`src/rtl/machine_cmd_queue.sv`:
```
// Command FIFO ahead of the step engine: stores legal-tag {tag, a, b} words
// and drops illegal tags, counting them in a saturating reject counter.
module machine_cmd_queue #(
  parameter int unsigned DEPTH = 8,
  localparam int unsigned AW = $clog2(DEPTH)
) (
  input  logic          system1000,
  input  logic          system1000_rstn,
  input  logic          flush,
  input  logic          cmd_valid,
  output logic          cmd_ready,
  input  logic [2:0]    cmd_tag,
  input  logic [29:0]   cmd_a,
  input  logic [29:0]   cmd_b,
  output logic          issue_valid,
  input  logic          issue_ready,
  output logic [62:0]   issue_cmd,
  output logic [AW:0]   level,
  output logic [15:0]   reject_cnt,
  output logic          reject_pulse
);

  localparam logic [AW:0] FullLevel = (AW+1)'(DEPTH);
  localparam logic [AW:0] OneLevel  = (AW+1)'(1);

  typedef enum logic [1:0] {StEmpty, StActive, StFull} state_e;

  state_e          state_q, state_d;
  logic [AW-1:0]   wr_ptr_q, wr_ptr_d;
  logic [AW-1:0]   rd_ptr_q, rd_ptr_d;
  logic [AW:0]     level_q, level_d;
  logic [15:0]     reject_cnt_q, reject_cnt_d;
  logic            reject_pulse_q, reject_pulse_d;
  logic [62:0]     mem [DEPTH];

  logic push, pop, legal, push_legal, wr_en;

  assign cmd_ready   = (state_q != StFull);
  assign issue_valid = (state_q != StEmpty);
  assign push        = cmd_valid & cmd_ready;
  assign pop         = issue_valid & issue_ready;
  assign legal       = (cmd_tag <= 3'b100);
  assign push_legal  = push & legal;

  always_comb begin
    state_d        = state_q;
    wr_ptr_d       = wr_ptr_q;
    rd_ptr_d       = rd_ptr_q;
    level_d        = level_q;
    reject_cnt_d   = reject_cnt_q;
    reject_pulse_d = 1'b0;
    wr_en          = 1'b0;
    if (flush) begin
      // Handshakes in a flush cycle complete but leave no trace.
      state_d  = StEmpty;
      wr_ptr_d = '0;
      rd_ptr_d = '0;
      level_d  = '0;
    end else begin
      if (push & ~legal) begin
        reject_pulse_d = 1'b1;
        if (reject_cnt_q != 16'hFFFF) reject_cnt_d = reject_cnt_q + 16'd1;
      end
      if (push_legal) begin
        wr_en    = 1'b1;
        wr_ptr_d = wr_ptr_q + 1'b1;
      end
      if (pop) rd_ptr_d = rd_ptr_q + 1'b1;
      case ({push_legal, pop})
        2'b10:   level_d = level_q + OneLevel;
        2'b01:   level_d = level_q - OneLevel;
        default: level_d = level_q;
      endcase
      unique case (state_q)
        StEmpty:  if (push_legal) state_d = StActive;
        StActive: begin
          if (push_legal && !pop && level_q == FullLevel - OneLevel) state_d = StFull;
          else if (pop && !push_legal && level_q == OneLevel)       state_d = StEmpty;
        end
        StFull:   if (pop) state_d = StActive;
        default:  state_d = StEmpty;
      endcase
    end
  end

  always_ff @(posedge system1000 or negedge system1000_rstn) begin
    if (!system1000_rstn) begin
      state_q        <= StEmpty;
      wr_ptr_q       <= '0;
      rd_ptr_q       <= '0;
      level_q        <= '0;
      reject_cnt_q   <= '0;
      reject_pulse_q <= 1'b0;
    end else begin
      state_q        <= state_d;
      wr_ptr_q       <= wr_ptr_d;
      rd_ptr_q       <= rd_ptr_d;
      level_q        <= level_d;
      reject_cnt_q   <= reject_cnt_d;
      reject_pulse_q <= reject_pulse_d;
    end
  end

  // Storage is not reset; only entries below level are ever visible.
  always_ff @(posedge system1000) begin
    if (wr_en) mem[wr_ptr_q] <= {cmd_tag, cmd_a, cmd_b};
  end

  assign issue_cmd    = issue_valid ? mem[rd_ptr_q] : '0;
  assign level        = level_q;
  assign reject_cnt   = reject_cnt_q;
  assign reject_pulse = reject_pulse_q;

endmodule

```
`config.mk`:
```
export PLATFORM = ihp-sg13g2
export DESIGN_NAME = machine_cmd_queue
export DESIGN_NICKNAME = d
export VERILOG_FILES = /design/src/rtl/machine_cmd_queue.sv
export SDC_FILE = /design/constraint.sdc
export NUM_CORES = 1
export LEC_CHECK = 0
export ABC_AREA = 0
export BUFFER_PORTS_ARGS = -buffer_cell sg13g2_buf_1
export CAP_MARGIN = 20
export CORE_MARGIN = 20
export CORE_UTILIZATION = 60
export DETAILED_ROUTE_END_ITERATION = 8
export HOLD_SLACK_MARGIN = 0.02
export PLACE_DENSITY = 0.82
export RECOVER_POWER = 50
export SYNTH_ARGS = -nofsm -noshare
export SYNTH_HDL_FRONTEND = slang
export SYNTH_SLANG_ARGS = --single-unit
```
`constraint.sdc`:
```
create_clock -name system1000 -period 1.9 [get_ports system1000]
set_clock_uncertainty 0.15 [all_clocks]
set_input_delay 0.38 -clock system1000 [delete_from_list [all_inputs] [get_ports system1000]]
set_output_delay 0.38 -clock system1000 [all_outputs]
set_load 0.05 [all_outputs]
```
-- Yosys cells after proc, flatten, opt, wreduce, memory -nomap -nowiden
Memories as Yosys holds them, arrays and structs flattened.
Index checks and enable logic that the tools add are counted.
- bits in registers: 29
- bits in writable memories: 504
- input bits: 68
- output and inout port bits: 86
- word-level logic and storage cells: 62
- memories kept: 1
- memory list (memory ; words ; width ; rd ports ; clocked after Yosys merged registers in ; wr ports ; RTL line ; RTL):
    mem ; 8 ; 63 ; 1 ; 0 ; 1 ; 34 ; logic [62:0] mem [DEPTH];
- add/sub/neg operators: 5
- order comparisons: 1
- equality and inequality tests: 11
- mux-type cells: 19
- bitwise logic cells: 6
- reduce and logical (&&, ||, !) cells: 13
- operator list (kind ; number):
    63-bit 2-to-1 mux ; 1
    16-bit by 1-bit adder with 16-bit output, second input constant ; 1
    16-bit != test, second input constant ; 1
    3-bit 2-to-1 mux ; 4
    2-bit 2-to-1 mux ; 5
    4-bit case mux with 2 select lines ; 1
    3-bit by 1-bit adder with 3-bit output, second input constant ; 2
    1-bit 2-to-1 mux ; 6
    3-bit != test, second input constant ; 2
    2-bit case mux with 3 select lines ; 1
    3-bit AND reduction ; 2
    2-bit nonzero test ; 3
    4-bit by 1-bit adder with 4-bit output, second input constant ; 1
    1-bit bitwise AND ; 4
    2-bit by 1-bit == test with 1-bit output, second input constant ; 2
    2-bit == test, second input constant ; 2
    4-bit by 1-bit == test with 1-bit output, second input constant ; 1
    4-bit by 3-bit == test with 1-bit output, second input constant ; 1
    1-bit logical AND ; 4
    4-bit 2-to-1 mux ; 1
    4-bit != test, second input constant ; 1
    4-bit by 1-bit subtractor with 4-bit output, second input constant ; 1
    3-bit less-or-equal comparator, second input constant ; 1
    3-bit nonzero test ; 1
    other kinds (4) ; 6

-- Longest topological paths before layout
Gate-level depths: netlist (run 1).
- depth after elaboration: 10
- depth in mapped cells: 10
- gate-level depth less buffers: 5

-- Worst setup path before layout (run 1)
No wires, ideal clock.
- path kind: register -> output
- start point: reg rd_ptr_q[0]
- end point: out issue_cmd[55]
- data arrival time: 1219 ps
- data required time: 1370 ps
- slack: 151 ps
- cell stages (with the launch flop): 7
- path buffers: 3
- path through: dfrbpq_1 > buf_1 > buf_4 > buf_2 > mux4_1 > nand2_1 > a21oi_1
- word-level cells in the longest chain between the ends: 2
- ends and longest elaborated chain (what ; RTL line ; RTL):
    from (decl) ; 30 ; logic [AW-1:0] rd_ptr_q, rd_ptr_d;
    from (signal assigned) ; 97 ; rd_ptr_q <= rd_ptr_d;
    memory 8 x 63 bit ; - ;
    63-bit 2-to-1 mux ; 109 ; assign issue_cmd = issue_valid ? mem[rd_ptr_q] : '0;
    to (decl) ; 17 ; output logic [62:0] issue_cmd,
No other way between the ends.

-- Worst setup path after layout (run 1)
- start point: reg rd_ptr_q[0]
- end point: out issue_cmd[10]
The elaborated chain is that of the path after synthesis.

==> results of run 1 <==
[metrics by stage]
stage | utilization | std cells | TNS (ns) | area [sq um]
CTS | 0.7621 | 2461 | -5.922 | 57240
floorplan | - | 2194 | 0 | 49520
detailed placement | 0.6859 | 2355 | -0.03222 | 51520
finish | 0.7615 | 2473 | -3.381 | 57200
global placement | 0.6859 | 2355 | -0.003966 | 51520
global route | 0.7615 | 2473 | -20.90 | 57200
[path summary, 6_finish.rpt]
check                                start        endpoint  slack, ns  cells past startpoint
min in group asynchronous  system1000_rstn  reject_cnt[15]       0.14                      1
min                               cmd_b[1]       mem[1][1]       0.11                      2
min reg2reg                 reject_cnt[15]  reject_cnt[15]       0.16                      1
max reg2reg                     state_q[1]       mem[4][8]          0                      7
max in group asynchronous  system1000_rstn     wr_ptr_q[2]       1.17                      2
max                            rd_ptr_q[0]   issue_cmd[10]      -0.09                      6
[final cells by class]
type | count | area [sq um] | share of cell area
Sequential cell | 533 | 26110 | 0.4565
Clock buffer | 98 | 4402 | 0.07695
Inverter | 8 | 45.36 | 0.0007930
Timing Repair Buffer | 380 | 5599 | 0.09789
Tie cell | 504 | 3658 | 0.06395
Multi-Input combinational cell | 950 | 17380 | 0.3039
[logic make-up (layout without fill, tap and decap cells)]
| family | after synthesis | count (layout) | synth area share |
|---|---|---|---|
| muxes | 640 | 640 | 0.3080 |
| buffers and inverters | 207 | 486 | 0.06087 |
| other | 1 | 504 | 0.0001582 |
| AOI/OAI and AO/OA | 85 | 85 | 0.01716 |
| DFF | 533 | 533 | 0.5692 |
| xor gates and xnor gates | 9 | 9 | 0.002848 |
| and+or+nand+nor | 216 | 216 | 0.04177 |
[critical path, delay by kind of cell (launching register included)]
family	cells	cell delay, ns
and+or+nand+nor	1	0.08
AOI/OAI and AO/OA	1	0.08
buffers and inverters	3	0.35
muxes	1	0.27
DFF	1	0.26
[routing by layer]
metal | track usage | vias to the layer above | part of all wire
Metal1 | - | 7700 | -
Metal2 | 0.2762 | 7119 | 0.57
Metal3 | 0.1583 | 320 | 0.41
Metal4 | 0.001746 | 2 | 0.024
Metal5 | 0 | - | 0.000036
[flip-flops by register name (all words and copies together) (netlist names)]
| signal | cells |
|---|---|
| level | 4 |
| reject_pulse | 1 |
| wr_ptr_q | 3 |
| state_q | 2 |
| rd_ptr_q | 3 |
| mem | 504 |
| reject_cnt | 16 |
[where the power goes]
group	internal, W	switching (W)
clock	0.00740	0.00350
sequential	0.0169	0.000489
combinational	0.00166	0.00128
[what timing repair did]
item / in CTS / in global routing
setup endpoints to repair: 64 / 64
gates resized for setup: 172 / 45
setup buffers: 8 / 15
hold buffers: 0 / 0
pin swaps: 40 / 31
[cell usage in the layout (no fill, tap or decap), types with 7 or more instances in the layout]
cell	Yosys	final
nand2b_1	68	68
nor4_1	8	9
buf_8	43	105
nand3_1	7	7
buf_1	112	193
inv_1	6	7
a21oi_1	73	15
buf_4	8	25
nand2_1	75	38
dfrbpq_1	533	531
tiehi	1	504
buf_2	23	35
mux2_1	514	514
nor3_1	6	8
nand2_2	0	37
a21oi_2	0	58
buf_16	13	120
nor2_1	14	15
mux4_1	126	126
==> summary.txt, run 1 <==
Outcome
  – Outcome: finished, violations left
  – Violated checks: fanout limit, setup timing

Timing
  – Slew margin rel.: 0.8528
  – Min cycle time layout: 1.992 ns
  – RSZ-0062 raised after global routing: yes
  – Hold slack: 0.1078 ns
  – Post-route worst setup slack: -0.09175 ns
  – Pins over their fanout limit: 1
  – Tcrit/Tclk final: 1.048
  – Least-Margin Pin Slew: 0.3692 ns
  – Peak Freq: 0.5021 GHz
  – # setup viols final: 62
  – Fin. max-slew vios: 0
  – Hold Fails Final Rpt: 0

Final layout
  – # fillers: 2,552
  – Antenna cell count: 0
  – Fraction of layout cells with a size suffix above 1: 0.1553
  – Synth-to-layout area growth: 24.70%
  – Layout Nets: 2,529

Logic synthesis
  – Post-synth top area share: 0.5692
  – Seq cells post-synth: 533
  – Avg Cell Area, Syn: 27.13 sq um
  – Predominant post-synthesis flop cell: dfrbpq_1
  – Synth warnings: 1
  – Cell count after synthesis: 1,691
  – Synthesized area: 45,870 sq um
  – Sequential share of the synthesized area: 0.5692
  – Post-synth top cells: dfrbpq_1, mux2_1, mux4_1
  – Most common cell in the netlist: dfrbpq_1
  – Area leader, netlist: dfrbpq_1
  – Synth area leaders: dfrbpq_1, mux2_1, mux4_1
  – Synth unique cells: 38

Run
  – Max Cap Viol: 0

Global routing
  – Antenna violations before repair: 0
  – Vias in the first global route: 16,470
  – First-pass GRT wire length: 125,100 microns
  – Tot GR Track Use: 0.1061
  – Grt total ovfl: 0
  – Largest net degree at the start of global routing: 17

Routing
  – DRT Metal2 WL: 47,660 microns
  – Post-route ant nets: 0
  – Routed wl Metal3: 34,010 microns
  – DR iter-0 viols: 899
  – Final WL: 83,730 microns
  – DR vias/cell: 6.123
  – Detailed-route via count: 15,140
  – Drt pass-1 iters: 4
  – WL/cell: 33.86 microns
  – Residual DRC count: 0
  – Metal4 routed WL: 2046 microns

Worst setup path
  – Arrival time at the worst endpoint: 1.46 ns
  – Type of origin of the critical path: flip-flop
  – Slowest CP cell: mux4_1
  – CP peak stage delay: 0.27 ns
  – CP cell instances: buf_8 > buf_8 > mux4_1 > nand2b_1 > a21oi_2 > buf_8
  – Critical path capture point type: output pin
  – Most frequent CP cell: buf_8
  – Crit Path Max Fanout: 6
  – Critical path required time: 1.37 ns
  – Critical path type: flip-flop to output pin

Power
  – Total design power: 0.03123 W
  – Maximum VDD drop: 0.02380 V
  – Pwr/cell area: 545.9 nW/um^2
  – Lkg Pwr: 1674 nW

Place
  – Number of port buffers: 153
  – Post-DP HPWL: 58,230 microns
  – Final GP Congestion: 0.4996
  – DP Worst Slack: -0.01687 ns

Clock tree
  – Total clock sinks: 533
  – Worst-path clk slew: 0.02 ns
  – Clock latency on the worst-skew pair: 0.41 ns
  – CTS Buf Count: 84
  – CTS tree: built
  – # H-tree levels: 4
  – Maximum buffer depth of the clock tree: 3
  – Clock root cell: buf_8

Die
  – Ports: 154
  – Initial Util: 0.6107
  – # Taps: 0
  – Die area: 100,200 sq um
  – Rows: 72
  – Core box area: 75,120 sq um
  – Die span in y: 316.5 microns
  – Die W: 316.5 microns

Worst hold path
  – Min-Delay Path Class: input port to flip-flop
Power figures use the tool's default switching activity.
==> inputs of run 2 (changes only) <==
--- a/config.mk
+++ b/config.mk
@@ -14,6 +14,7 @@
 export HOLD_SLACK_MARGIN = 0.02
 export PLACE_DENSITY = 0.82
 export RECOVER_POWER = 50
+export SKIP_LAST_GASP = 1
 export SYNTH_ARGS = -nofsm -noshare
 export SYNTH_HDL_FRONTEND = slang
 export SYNTH_SLANG_ARGS = --single-unit
==> run 2 against run 1 <==
Largest power group unchanged. The flow still finishes with violations (fanout limit, setup timing). Critical path type unchanged. Core utilization hardly changed. Design area hardly changed. Sequential power hardly changed.
==> summary.txt, run 2 (synthesis gave the netlist of run 1 again) <==
Worst setup path
  – Slowest CP cell: dfrbpq_2
  – Crit. path cell count: 6 (unchanged)
  – Critical Path End: issue_cmd[10]
  – CP Buf/Inv Count: 3 (unchanged)
  – Most frequent CP cell: buf_8
  – Type of origin of the critical path: flip-flop
  – CP peak stage delay: 0.27 ns (about the same)
  – Delay-heaviest family, CP: buffers and inverters
  – Reg2reg end: mem[4][8]
  – CP cell instances: buf_8 > buf_8 > mux4_1 > nand2b_1 > a21oi_2 > buf_8
  – Critical path type: flip-flop to output pin
  – Worst r2r src: state_q[1]
  – Critical path required time: 1.37 ns (about the same)
  – Crit Path Max Fanout: 6 (unchanged)
  – Critical path capture point type: output pin
  – Reg2Reg Depth: 7 (unchanged)
  – Critical Path Start: rd_ptr_q[0]
  – Arrival time at the worst endpoint: 1.47 ns (about the same)
  – R2r setup slk: 0 ns (unchanged)

Power
  – Pwr/cell area: 546.0 nW/um^2 (about the same)
  – Total design power: 0.03123 W (about the same)
  – Lkg Pwr: 1675 nW (about the same)
  – Maximum VDD drop: 0.02381 V (about the same)

Final layout
  – Highest-count cells in the layout ignoring fill and taps: dfrbpq_1, mux2_1, tiehi
  – Area of the multi-input gates: 17,370 sq um (about the same)
  – Synth-to-layout area growth: 24.68% (about the same)
  – Largest register FFs: 504 (unchanged)
  – Layout Nets: 2,529 (unchanged)
  – Final cell count without fillers: 2,473 (unchanged)
  – Largest Register: mem
  – Commonest non-fill, non-tap cell in the layout: dfrbpq_1
  – Fraction of layout cells with a size suffix above 1: 0.1545 (-0.0008087)
  – Reg area: 26,110 sq um (unchanged)
  – Antenna cell count: 0 (unchanged)
  – Layout Utilization: 0.7614 (about the same)
  – # fillers: 2,551 (-0.039%)

Place
  – Number of port buffers: 153 (unchanged)
  – Post-DP HPWL: 58,230 microns (unchanged)
  – Dpl cells: 2,355 (unchanged)
  – Final GP Congestion: 0.4996 (unchanged)

Die
  – Die W: 316.5 microns (unchanged)
  – Initial Util: 0.6107 (unchanged)
  – Core box area: 75,120 sq um (unchanged)
  – # Taps: 0 (unchanged)
  – Rows: 72 (unchanged)
  – Die span in y: 316.5 microns (unchanged)
  – Die area: 100,200 sq um (unchanged)
  – Ports: 154 (unchanged)

Timing
  – Setup Total Neg Slack: -3.506 ns (-0.1246 ns)
  – Pins over their fanout limit: 1 (unchanged)
  – Tcrit/Tclk final: 1.052 (+0.003518)
  – # setup viols final: 62 (unchanged)
  – Hold slack: 0.1091 ns (+0.001321 ns)
  – Fin. max-slew vios: 0 (unchanged)
  – Least-Margin Pin Slew: 0.3672 ns (-0.001986 ns)
  – Min cycle time layout: 1.998 ns (+0.006684 ns)
  – Peak Freq: 0.5004 GHz (-0.33%)
  – Hold Fails Final Rpt: 0 (unchanged)
  – RSZ-0062 raised after global routing: yes
  – Post-route worst setup slack: -0.09843 ns (-0.006684 ns)
  – Slew margin rel.: 0.8536 (about the same)

Routing
  – Drt pass-1 iters: 4 (unchanged)
  – Residual DRC count: 0 (unchanged)
  – Max Used Layer: Metal4
  – Routed wl Metal3: 33,980 microns (-0.11%)
  – Detailed-route via count: 15,120 (-0.17%)
  – Final WL: 83,620 microns (-0.12%)
  – DRT Metal2 WL: 47,490 microns (-0.35%)
  – Metal4 routed WL: 2152 microns (+5.2%)
  – Post-route ant nets: 0 (unchanged)
  – DR vias/cell: 6.112 (-0.17%)
  – DR iter-0 viols: 863 (-4.0%)
  – WL/cell: 33.81 microns (-0.12%)

Clock tree
  – Total clock sinks: 533 (unchanged)
  – Maximum buffer depth of the clock tree: 3 (unchanged)
  – Clock latency on the worst-skew pair: 0.41 ns (about the same)
  – Clock root cell: buf_8
  – CTS Buf Count: 84 (unchanged)
  – # H-tree levels: 4 (unchanged)
  – CTS tree: built
  – Worst-path clk slew: 0.02 ns (about the same)

Global routing
  – Tot GR Track Use: 0.1061 (unchanged)
  – Vias in the first global route: 16,470 (unchanged)
  – Largest net degree at the start of global routing: 17 (unchanged)
  – First-pass GRT wire length: 125,100 microns (unchanged)
  – Grt total ovfl: 0 (unchanged)
  – Antenna violations before repair: 0 (unchanged)

Worst hold path
  – Min-Delay Path Class: input port to flip-flop

Outcome
  – Violated checks: fanout limit, setup timing
  – Outcome: finished, violations left

Run
  – Max Cap Viol: 0 (unchanged)
run 2: changes by cell type in the layout (fill, tap and decap cells not counted):
cell / previous run / this run
nand2_1: 38 / 40
nand2_2: 37 / 35
run 2: per-stage QoR:
step / instance area, sq um / setup slack [ns]
after floorplan: 49520 / 0.1513
after global placement: 51520 / -0.003966
after detailed placement: 51520 / -0.01687
after CTS: 57240 / -0.1389
after global routing: 57190 / -0.2350
final: 57190 / -0.09843
run 2: area by class of cell:
cell class              count  share of cell area
inverters                   8           0.0007931
tie cells                 504             0.06396
multi-input cells         950              0.3038
flip-flops and latches    533              0.4566
clock buffers              98             0.07696
repair buffers            380             0.09790
run 2: worst min path at each step:
stage	from	to	slack, ns	cells after the start
floorplan	mem[5][10]	mem[5][10]	0.15	1
CTS	cmd_b[17]	mem[0][17]	0.04	2
global placement	reject_cnt[3]	reject_cnt[3]	0.14	2
detailed placement	reject_cnt[12]	reject_cnt[12]	0.15	1
finish	cmd_b[1]	mem[2][1]	0.11	2
global route	cmd_a[18]	mem[5][48]	0.06	2
run 2: routing by layer:
metal	track usage	vias to the layer above
Metal5	0	-
Metal4	0.001746	0
Metal3	0.1583	317
Metal2	0.2762	7092
Metal1	-	7706
run 2: power breakdown:
part | internal, W | switching, W
clock | 0.00740 | 0.00350
combinational | 0.00166 | 0.00128
sequential | 0.0169 | 0.000489
run 2: timing repair:
| action | 4_1_cts | 5_1_grt |
|---|---|---|
| cloned | 0 | 0 |
| setup endpoints to repair | 64 | 64 |
| gates resized for setup | 172 | 43 |
| hold buffers | 0 | 0 |
| pin swaps | 40 | 31 |
| setup buffers | 8 | 15 |
==> inputs of run 3 (changes only) <==
--- a/config.mk
+++ b/config.mk
@@ -6,13 +6,13 @@
 export NUM_CORES = 1
 export LEC_CHECK = 0
 export ABC_AREA = 0
-export BUFFER_PORTS_ARGS = -buffer_cell sg13g2_buf_1
 export CAP_MARGIN = 20
 export CORE_MARGIN = 20
-export CORE_UTILIZATION = 60
+export CORE_UTILIZATION = 30
 export DETAILED_ROUTE_END_ITERATION = 8
+export DONT_BUFFER_PORTS = 1
 export HOLD_SLACK_MARGIN = 0.02
-export PLACE_DENSITY = 0.82
+export PLACE_DENSITY = 0.45
 export RECOVER_POWER = 50
 export SKIP_LAST_GASP = 1
 export SYNTH_ARGS = -nofsm -noshare
==> run 3 against run 2 <==
The flow finishes with violations (fanout limit). Worst setup slack gained 0.11 ns. Sequential power is essentially flat. Sequential share of layout area shrank 0.15 points. Critical path depth grew 2. Clock power is essentially flat. Non-clock buffer count is the same. First-iteration DRC count shrank 56%. Critical endpoint is now issue_cmd[7]. Final cell count is essentially flat. Fmax grew 5.9%.
==> summary.txt, run 3 (synthesis gave the netlist of run 1 again) <==
Global routing
  – Metal3 usage in global routing: 0.1078 (-0.05055)
  – Antenna violations before repair: 2 (+2)
  – Metal2 usage in global routing: 0.1407 (-0.1355)
  – Most Crowded Layer GR: Metal2
  – Vias in the first global route: 16,160 (-1.9%)
  – Grt total ovfl: 0 (unchanged)
  – First-pass GRT wire length: 129,600 microns (+3.6%)
  – Tot GR Track Use: 0.06144 (-0.04465)
  – Largest net degree at the start of global routing: 30 (+13)
  – Metal4 usage: 0 (-0.001746)

Clock tree
  – Total clock sinks: 533 (unchanged)
  – Worst-path clk slew: 0.02 ns (about the same)
  – Clock root cell: buf_16
  – # H-tree levels: 4 (unchanged)
  – Maximum buffer depth of the clock tree: 3 (unchanged)
  – CTS Buf Count: 84 (unchanged)
  – Clock latency on the worst-skew pair: 0.33 ns (-0.08 ns)
  – CTS tree: built

Power
  – Internal power: 0.02601 W (+0.24%)
  – Switching part of the total power: 0.1704 (+0.001609)
  – Pwr/cell area: 546.7 nW/um^2 (+0.13%)
  – Clock Power Share: 0.353 (+0.004)
  – Combinational power share: 0.094 (about the same)
  – Lkg Pwr: 6288 nW (+280%)
  – Total design power: 0.03137 W (+0.45%)
  – P_sw: 0.005346 W (+1.4%)
  – Maximum VDD drop: 0.01273 V (-47%)
  – Sequential Power Share: 0.552 (-0.004)

Worst setup path
  – CP peak stage delay: 0.21 ns (-0.06 ns)
  – Crit Path Max Fanout: 8 (+2)
  – Worst r2r src: state_q[1]
  – CP Buf/Inv Count: 5 (+2)
  – CP cell instances: buf_16 > buf_4 > buf_8 > buf_16 > mux4_1 > nand2_2 > a21oi_2 > buf_8
  – Type of origin of the critical path: flip-flop
  – Critical Path Start: rd_ptr_q[0]
  – Slowest CP cell: dfrbpq_2
  – Arrival time at the worst endpoint: 1.36 ns (-0.11 ns)
  – Delay-heaviest family, CP: buffers and inverters
  – Critical path type: flip-flop to output pin
  – Critical path required time: 1.37 ns (about the same)
  – Critical path capture point type: output pin

Final layout
  – Largest Register: mem
  – Synth-to-layout area growth: 25.07%
  – Layout Nets: 2,529 (unchanged)
  – Largest register FFs: 504 (unchanged)
  – Fraction of layout cells with a size suffix above 1: 0.1508 (-0.003639)
  – Commonest non-fill, non-tap cell in the layout: dfrbpq_1
  – Highest-count cells in the layout ignoring fill and taps: dfrbpq_1, mux2_1, tiehi

Timing
  – Tcrit/Tclk final: 0.9930 (-0.05881)
  – Slew margin rel.: 0.8474 (-0.006189)
  – Min cycle time layout: 1.887 ns (-0.1117 ns)
  – Least-Margin Pin Slew: 0.3827 ns (+0.01552 ns)
  – Post-route worst setup slack: 0.01331 ns (+0.1117 ns)
  – Hold Fails Final Rpt: 0 (unchanged)
  – Fin. max-slew vios: 0 (unchanged)
  – # setup viols final: 0 (-100%)
  – RSZ-0062 raised after global routing: yes
  – Peak Freq: 0.5300 GHz (+5.9%)
  – Pins over their fanout limit: 1 (unchanged)

Routing
  – Residual DRC count: 0 (unchanged)
  – Post-route ant nets: 0 (unchanged)
  – DR iter-0 viols: 380 (-56%)
  – Drt pass-1 iters: 4 (unchanged)
  – DR vias/cell: 5.715 (-6.5%)
  – Final WL: 87,910 microns (+5.1%)
  – Detailed-route via count: 14,150 (-6.4%)
  – WL/cell: 35.52 microns (+5.0%)

Outcome
  – Outcome: finished, violations left
  – Violated checks: fanout limit

Die
  – Die W: 431.0 microns (+36%)
  – Rows: 102 (+42%)
  – # Taps: 0 (unchanged)
  – Core box area: 150,600 sq um (+100%)
  – Initial Util: 0.3045 (-0.3062)
  – Die area: 185,800 sq um (+85%)
  – Die span in y: 431.0 microns (+36%)
  – Ports: 154 (unchanged)

Place
  – Final GP Congestion: 0.4801 (-3.9%)
  – DP Worst Slack: -0.1191 ns (-0.1023 ns)
  – Number of port buffers: 0 (-100%)
  – Post-DP HPWL: 63,900 microns (+9.7%)

Worst hold path
  – Hold_sp: issue_ready
  – Min-Delay Path Class: input port to flip-flop

Run
  – Max Cap Viol: 0 (unchanged)
## run 3: cell count changes in the layout (fill, tap and decap cells not counted), sizes merged
cell and delta:
dlygate4sd3 +68, buf -68, antennanp +2
## run 3: layout make-up
cell class | instances | area (sq um)
Inverter | 8 | 48.99
Tie cell | 504 | 3658
Timing Repair Buffer | 380 | 5757
Sequential cell | 533 | 26110
Multi-Input combinational cell | 950 | 17360
Clock buffer | 98 | 4424
Antenna cell | 2 | 10.89
Fill cell | 8900 | 93270
## run 3: per-layer routing
| metal | vias up | wire, microns |
|---|---|---|
| Metal4 | 2 | 311 |
| Metal5 | - | 21 |
| Metal3 | 63 | 41700 |
| Metal1 | 7700 | - |
| Metal2 | 6380 | 45880 |
## run 3: power groups by stage
stage / Combinational, W / Clock (W) / Sequential (W)
6_report: 0.00296 / 0.0111 / 0.0173
3_3_place_gp: 0.00262 / 0 / 0.0174
5_1_grt: 0.00321 / 0.0117 / 0.0174
4_1_cts: 0.00297 / 0.0113 / 0.0173
2_1_floorplan: 0.00199 / 0 / 0.0173
3_5_place_dp: 0.00263 / 0 / 0.0175
## run 3: final timing paths
path,endpoint,slack [ns],cells after the start
max,issue_cmd[7],0.01,8
max in group asynchronous,reject_cnt[3],0.42,4
min reg2reg,mem[2][3],0.16,1
min in group asynchronous,rd_ptr_q[0],0.72,2
min,rd_ptr_q[2],0.12,3
max reg2reg,mem[5][42],0.06,7
## run 3: through the flow
step | area, sq um | hold WS, ns | TNS (ns) | util | std cells
6_report | 57370 | 0.1169 | 0 | 0.3808 | 2475
5_1_grt | 57370 | 0.09995 | -7.745 | 0.3808 | 2475
4_1_cts | 57150 | 0.07415 | -2.887 | 0.3794 | 2452
3_5_place_dp | 50790 | 0.1593 | -4.294 | 0.3372 | 2280
3_3_place_gp | 50790 | 0.1580 | -5.926 | 0.3372 | 2280
2_1_floorplan | 49520 | 0.1485 | 0 | - | 2194
## run 3: tightest hold or removal path, delay by kind of cell
kind / cells / cell delay (ns)
AND/OR/NAND/NOR: 2 / 0.09
XOR/XNOR: 1 / 0.09
## run 3: what timing repair did
action	in CTS	in global routing
setup endpoints to repair	62	62
pin swaps	23	32
hold buffers	68	0
endpoints found under the hold margin	544	0
resized for setup	115	45
setup buffers	6	14
